`src/rtl/caesar_display_sequencer.sv`:
```
`default_nettype none
// ============================================================================
// Module      : caesar_display_sequencer
// Description : Message buffer with Caesar shift; plays one shifted letter per
//               2**TICK_W clocks to the digit decoder under start/done control.
// Revision    : 1.0
// ============================================================================
module caesar_display_sequencer #(
    parameter int TICK_W = 25,
    parameter int DEPTH  = 8,
    parameter int IDX_W  = 3
) (
    input  logic             CLOCK_50,
    input  logic             Resetn,
    input  logic             wr_en,
    input  logic [4:0]       wr_data,
    input  logic             clear,
    input  logic             start,
    input  logic             decrypt,
    input  logic [4:0]       key,
    output logic             wr_full,
    output logic             busy,
    output logic             done,
    output logic             char_valid,
    output logic [4:0]       char_out,
    output logic [IDX_W-1:0] char_idx
);

    typedef enum logic [1:0] {
        ST_IDLE = 2'd0,
        ST_RUN  = 2'd1,
        ST_DONE = 2'd2
    } state_t;

    localparam logic [IDX_W:0] C_DEPTH = (IDX_W+1)'(DEPTH);

    state_t             state_q, state_d;
    logic [IDX_W:0]     count_q, count_d;
    logic [TICK_W-1:0]  presc_q, presc_d;
    logic [IDX_W-1:0]   idx_q, idx_d;
    logic [4:0]         char_q, char_d;
    logic               valid_q, valid_d;
    logic [4:0]         key_q, key_d;
    logic               dec_q, dec_d;
    logic [4:0]         mem_q [DEPTH];

    logic               wr_fire;
    logic               tick;
    logic               last_letter;
    logic [4:0]         key_mod;
    logic [IDX_W-1:0]   idx_next;
    logic [IDX_W:0]     idx_plus1;

    // Operands are already reduced below 26, so one conditional subtract suffices.
    function automatic logic [4:0] shift_letter(input logic [4:0] c,
                                                input logic [4:0] k,
                                                input logic       dec);
        logic [5:0] sum;
        if (dec) begin
            sum = {1'b0, c} + 6'd26 - {1'b0, k};
        end else begin
            sum = {1'b0, c} + {1'b0, k};
        end
        if (sum >= 6'd26) begin
            sum = sum - 6'd26;
        end
        return 5'(sum);
    endfunction

    assign key_mod     = (key >= 5'd26) ? (key - 5'd26) : key;
    assign tick        = &presc_q;
    assign idx_next    = idx_q + 1'b1;
    assign idx_plus1   = {1'b0, idx_q} + 1'b1;
    assign last_letter = (idx_plus1 == count_q);

    always_comb begin
        state_d = state_q;
        count_d = count_q;
        presc_d = presc_q;
        idx_d   = idx_q;
        char_d  = char_q;
        valid_d = valid_q;
        key_d   = key_q;
        dec_d   = dec_q;
        wr_fire = 1'b0;
        case (state_q)
            ST_IDLE: begin
                if (clear) begin
                    count_d = '0;
                end else if (start && (count_q != '0)) begin
                    state_d = ST_RUN;
                    key_d   = key_mod;
                    dec_d   = decrypt;
                    idx_d   = '0;
                    presc_d = '0;
                    valid_d = 1'b1;
                    char_d  = shift_letter(mem_q[0], key_mod, decrypt);
                end else if (wr_en && (wr_data <= 5'd25) && (count_q != C_DEPTH)) begin
                    wr_fire = 1'b1;
                    count_d = count_q + 1'b1;
                end
            end
            ST_RUN: begin
                presc_d = presc_q + 1'b1;
                if (clear) begin
                    state_d = ST_IDLE;
                    count_d = '0;
                    valid_d = 1'b0;
                    presc_d = '0;
                end else if (tick) begin
                    if (last_letter) begin
                        state_d = ST_DONE;
                        valid_d = 1'b0;
                        presc_d = '0;
                    end else begin
                        idx_d  = idx_next;
                        char_d = shift_letter(mem_q[idx_next], key_q, dec_q);
                    end
                end
            end
            ST_DONE: begin
                state_d = ST_IDLE;
            end
            default: begin
                state_d = ST_IDLE;
            end
        endcase
    end

    always_ff @(posedge CLOCK_50 or negedge Resetn) begin
        if (!Resetn) begin
            state_q <= ST_IDLE;
            count_q <= '0;
            presc_q <= '0;
            idx_q   <= '0;
            char_q  <= '0;
            valid_q <= 1'b0;
            key_q   <= '0;
            dec_q   <= 1'b0;
        end else begin
            state_q <= state_d;
            count_q <= count_d;
            presc_q <= presc_d;
            idx_q   <= idx_d;
            char_q  <= char_d;
            valid_q <= valid_d;
            key_q   <= key_d;
            dec_q   <= dec_d;
        end
    end

    // Buffer storage carries no reset; only entries below count are ever read.
    always_ff @(posedge CLOCK_50) begin
        if (wr_fire) begin
            mem_q[count_q[IDX_W-1:0]] <= wr_data;
        end
    end

    assign wr_full    = (count_q == C_DEPTH);
    assign busy       = (state_q != ST_IDLE);
    assign done       = (state_q == ST_DONE);
    assign char_valid = valid_q;
    assign char_out   = char_q;
    assign char_idx   = idx_q;

endmodule
`default_nettype wire

```
`config.mk`:
```
export PLATFORM = asap7
export DESIGN_NAME = caesar_display_sequencer
export DESIGN_NICKNAME = d
export VERILOG_FILES = /design/src/rtl/caesar_display_sequencer.sv
export SDC_FILE = /design/constraint.sdc
export NUM_CORES = 1
export LEC_CHECK = 0
export CORE_MARGIN = 1
export CORE_UTILIZATION = 35
export CORNER = WC
export DETAILED_ROUTE_END_ITERATION = 16
export DONT_BUFFER_PORTS = 1
export GPL_TIMING_DRIVEN = 0
export HOLD_SLACK_MARGIN = 6.0
export PLACE_DENSITY = 0.52
export SYNTH_ARGS = -nofsm -noshare
export SYNTH_HDL_FRONTEND = slang
export SYNTH_SLANG_ARGS = --single-unit
```
`constraint.sdc`:
```
# times in ps, capacitances in fF
create_clock -name CLOCK_50 -period 945 [get_ports CLOCK_50]
set_input_delay 189 -clock CLOCK_50 [delete_from_list [all_inputs] [get_ports CLOCK_50]]
set_output_delay 189 -clock CLOCK_50 [all_outputs]
set_load 0.5 [all_outputs]
```
# Yosys cells after proc, flatten, opt, wreduce, memory -nomap -nowiden
# Memory sizes are Yosys's and may differ from the RTL's.
# Index checks and enable logic that the tools add are counted.
dict set report word_totals {
  rom_bits 0
  reg_bits 46
  ram_bits 40
  inputBits 16
  n_memories 1
  latchBits 0
  out_inout_bits 12
  word_cells 109
}
dict set report classes {
  bitwise_logic 1
  n_reduce_logical 14
  mul 0
  addsub 13
  order_cmp 4
  div_mod_pow 0
  eq_ne 15
  n_shift 0
  n_mux 53
}
# memory words width rd rd_clocked_by_memory_dff wr line_no
set mem_list {}
lappend mem_list {mem_q 8 5 2 0 1 45} ;# logic [4:0] mem_q [DEPTH];
# op n
set op_table {}
lappend op_table {{$mux W25} 5}
lappend op_table {{$mux W6} 9}
lappend op_table {{$pmux W25 S2} 1}
lappend op_table {{$mux W5} 8}
lappend op_table {{$add A25 B1 Y25 const B} 1}
lappend op_table {{$reduce_and A25 Y1} 1}
lappend op_table {{$mux W4} 4}
lappend op_table {{$mux W3} 5}
lappend op_table {{$sub A5 B5 Y5 const B} 3}
lappend op_table {{$add A5 B5 Y6} 2}
lappend op_table {{$add A5 B5 Y6 const B} 2}
lappend op_table {{$ge A6 B5 Y1 const B} 2}
lappend op_table {{$ne A2 B2 Y1 const B} 6}
lappend op_table {{$ne A3 B3 Y1 const B} 4}
lappend op_table {{$sub A6 B5 Y6} 2}
lappend op_table {{$mux W1} 11}
lappend op_table {{$mux W2} 5}
lappend op_table {{$pmux W5 S2} 1}
lappend op_table {{$pmux W4 S2} 1}
lappend op_table {{$reduce_and A4 Y1} 2}
lappend op_table {{$pmux W3 S2} 1}
lappend op_table {{$reduce_and A3 Y1} 2}
lappend op_table {{$reduce_and A6 Y1} 1}
lappend op_table {{$ge A5 B5 Y1 const B} 1}
lappend op_table {{17 further kinds} 20}

# Longest topological paths before layout
# An unclocked memory read counts as a cell.
dict set report logic_depth {
  ltp_word 15
  ltp_mapped 18
  depth_no_buf 16
}

# Worst setup path after synthesis
# No wires, ideal clock.
dict set report synth_path {
  path_kind {flip-flop to flip-flop}
  startpoint {reg presc_q[0]}
  endpoint {reg idx_q[2], in the netlist char_idx[2]}
  setup_ps 34.3
  arrival_ps 839.6
  synth_period_minus_slack_ps 874.0
  slack_ps 71.0
  stages_incl_launch_ff 12
  t_required_ps 910.7
  n_path_buf 0
  path_cell_list {DFFASRHQNx1 OR4x1 OR5x1 OR5x1 OR3x1 OR2x2 OR5x1 OR3x1 OR3x1 NAND2x1 AND3x1 AO21x2}
}
dict set report synth_between {
  elab_chain_len 3
}
# element line_no
set synth_rtl {}
lappend synth_rtl {{start: declaration} 39} ;# logic [TICK_W-1:0] presc_q, presc_d;
lappend synth_rtl {{start signal: assignment} 143} ;# presc_q <= presc_d;
lappend synth_rtl {{$reduce_and A25 Y1} 71} ;# assign tick = &presc_q;
lappend synth_rtl {{$ne A2 B2 Y1 (no line)} n/a}
lappend synth_rtl {{$reduce_and A6 Y1 (no line)} n/a}
lappend synth_rtl {{end signal: assignment} 144} ;# idx_q <= idx_d;
lappend synth_rtl {{end: declaration} 40} ;# logic [IDX_W-1:0] idx_q, idx_d;
# No other way between the ends.
# A chain may end at the register's enable or synchronous reset.

# Worst setup path after layout
dict set report layout_path {
  startpoint {reg presc_q[0]}
  endpoint {reg char_q[2], in the netlist char_out[2]}
}
dict set report layout_between {
  elab_chain_len 3
}
# element line_no
set layout_rtl {}
lappend layout_rtl {{$reduce_and A25 Y1} 71}
lappend layout_rtl {{$ne A2 B2 Y1 (no line)} n/a}
lappend layout_rtl {{$reduce_and A6 Y1 (no line)} n/a}
lappend layout_rtl {{end signal: assignment} 145} ;# char_q <= char_d;
lappend layout_rtl {{end: declaration} 41} ;# logic [4:0] char_q, char_d;
# No other way between the ends.

==> flow_summary.yaml <==
global_routing:
  grt_pass1_vias: 5849
  grt_max_degree: 47
  grt_pass1_wl_um: 3050
  grt_usage_pct: 7.30
  overflow: 0
route:
  num_vias: 6469
  ant_nets: 0
  wl_um: 1940
  vias_per_cell: 7.39
  drt_first_pass_iters: 4
  drtIter0Drc: 125
  routedWlPerCell_um: 2.22
  drc: 0
worst_setup_path:
  crit_chain: "OR4x1 -> OR5x1 -> OR5x1 -> OR3x1 -> OR2x2 -> OR5x1 -> OR3x1 -> OR3x2 -> AND2x4 -> AO22x1 -> AOI21x1"
  cp_data_arrival_time_ps: 985
  crit_path_frequent_cell: "OR5x1"
  critical_path_buf_inv_count: 0
  startpoint_type: "flop"
  crit_type: "flop to flop"
  cp-end-kind: "flop"
  crit_family: "simple AND/OR/NAND/NOR gates"
  slowest_delay_ps: 118
  critPathSlowestCell: "DFFASRHQNx1"
  cp.required_ps: 1012
  path_max_fanout: 8
timing:
  fin_worst_skew_ps: 9.00
  max_freq_mhz: 1090
  slew_violations: 0
  finalHoldViolations: 0
  setup_viol: 0
  timing.final.crit_share_pct: 97.0
  maxSlewHeadroom_pct: 55.0
  period_minus_slack_ps: 917
  worstMarginPinSlew_ps: 144
  rsz0062_at_grt: "false"
  tns_ps: 0
cts:
  cts_buffer_depth: 2
  htree_levels: 3
  clk_latency_ps: 99
  hold_buffers: 0
  cts_made_buffers: 9
  root_buffer: "BUFx4"
  cts_tree: "built"
  cts_num_sinks: 86
  clk_pin_slew_worst_paths_ps: 48
cells_and_area:
  n_antenna_cell: 0
  fin_area_um2: 97.4
  syn_to_final_growth_pct: 8.76
  num-fill-cells: 1285
  nets: 772
  layout_commonest_cell: "NAND2x1"
  mostFrequentLayoutCells: "NAND2x1, OA21x2, INVx1, AO21x1, BUFx2"
  drive_above_1_share_pct: 33.6
logic_synthesis:
  synth_cell_types: 42
  yosys_warnings: 1
  synth_top_flop_cell: "DFFASRHQNx1"
  yosys.area.top_type: "DFFASRHQNx1"
  synth-seq-area-share_pct: 32.5
  ys_top_cells_by_area: "DFFASRHQNx1, DFFHQNx1, OA21x2"
  async_flop_share_pct: 53.5
  syn_area_um2: 89.5
  ys_ff_latch: 86
  avgSynthCellArea_um2: 0.129
  synth_cells: 693
  yosysTopAreaCellShare_pct: 19.5
power:
  cellInternalPower_uw: 307
  power.leakage_uw: 1.02
  sw_frac_of_total_pct: 44.9
  powerDensity_nw_per_um2: 5750
  max-vdd-ir-drop_v: 0.00172
  pwr-share-clk_pct: 9.1
  seqPwrFrac_pct: 20.6
  switchingPower_uw: 252
  p_comb_share_pct: 70.2
floorplan:
  die-height_um: 18.0
  row_count: 58
  initial_core_util_pct: 35.9
  dieArea_um2: 324
  die_w_um: 18.0
  core_area_um2: 249
  ioPinCount: 28
worst_hold_path:
  min_path_type: "primary input to asynchronous set/reset pin"
placement:
  place_area_um2: 94.9
  io_buffers: 0
  place_congestion: 0.555
  place_hpwl_um: 1480
run_status:
  status: "finished clean"
flow_run:
  drv_cap: 0
==> layout make-up <==
type	instances	area, µm²	share of cell area (%)
well taps	116	3.38	3.47
inverters	52	2.27	2.34
plain buffers	42	3.06	3.14
flip-flops and latches	86	29.1	29.9
clock inverters	7	1.14	1.17
multi-input cells	512	55.1	56.6
tie cells	46	2.01	2.07
repair buffers	5	0.365	0.374
clock buffers	9	0.919	0.943
==> cell families (layout without fill, tap and decap cells) <==
| family | Yosys count | count (layout) | synth area share, % |
|---|---|---|---|
| AND/OR/NAND/NOR | 244 | 244 | 25.3 |
| AO/OA/AOI/OAI | 242 | 242 | 31.5 |
| buffers and inverters | 94 | 115 | 5.96 |
| flip-flops | 86 | 86 | 32.5 |
| XOR/XNOR | 20 | 20 | 3.58 |
| adder cells (fa/ha/maj) | 6 | 6 | 1.04 |
| other | 1 | 46 | 0.0489 |
==> power groups by stage <==
stage	combinational, µW	sequential (µW)	clock, µW
global placement	389	119	0
detailed placement	393	119	0
global route	414	117	55.0
CTS	393	116	52.3
finish	393	115	51.2
floorplan	351	116	0
==> worst paths after layout <==
check                            startpoint  slack [ps]           to  cells after the start
worst min register to register  char_out[4]          81  char_out[4]                      1
worst max-delay path             presc_q[0]          28  char_out[2]                     11
min in group CLOCK_50           char_out[4]          81  char_out[4]                      1
worst min-delay path                 Resetn          53  presc_q[20]                      0
max in group asynchronous            Resetn         864   presc_q[5]                      0
worst max register to register   presc_q[0]          28  char_out[2]                     11
==> synthesized netlist by cell type (17+ instances only) <==
| cell | n |
|---|---|
| AND3x1 | 18 |
| OR3x1 | 34 |
| BUFx2 | 42 |
| DFFHQNx1 | 40 |
| NOR2x1 | 17 |
| OAI21x1 | 36 |
| DFFASRHQNx1 | 46 |
| NAND2x1 | 80 |
| INVx1 | 52 |
| OR2x2 | 23 |
| AND2x2 | 34 |
| OA21x2 | 73 |
| AO21x1 | 52 |
| OA211x2 | 18 |
==> worst register-to-register path, stage delays in order (launching register included) <==
cell         delay [ps]
DFFASRHQNx1         118
OR4x1                84
OR5x1               105
OR5x1               102
OR3x1                62
OR2x2                52
OR5x1                98
OR3x1                70
OR3x2                81
AND2x4               50
AO22x1               47
AOI21x1              19
==> layer usage <==
metal,vias to the layer above,track usage [%],routed length (µm)
M7,-,0,0
M6,0,0,0
M5,0,1.45,35
M4,28,1.75,130
M3,271,14.1,923
M2,3654,18.3,851
M1,2516,-,-
==> sequential cells by signal, summed over array words and instances, names as in the netlist <==
name,flops
dec_q,1
char_valid,1
state_q,2
presc_q,25
char_idx,3
char_out,5
mem_q,40
key_q,5
count_q,4
==> metrics by stage <==
stage | utilization (%) | cells | hold WS (ps) | worst slack, ps | total power, µW
2_1_floorplan | - | 738 | 79.4 | 71.0 | 467
3_3_place_gp | 38.0 | 854 | 84.3 | 7.75 | 508
3_5_place_dp | 38.0 | 854 | 84.0 | 8.49 | 512
4_1_cts | 38.9 | 870 | 48.6 | 2.18 | 561
5_1_grt | 39.0 | 875 | 45.0 | 9.37 | 586
6_report | 39.0 | 875 | 53.4 | 27.9 | 560
==> repair_timing <==
action / in CTS / in global routing
gates resized for setup: 0 / 2
endpoints found under the setup margin: 0 / 4
setup buffers: 0 / 5
Note: power is estimated with default switching activity, not from simulation.
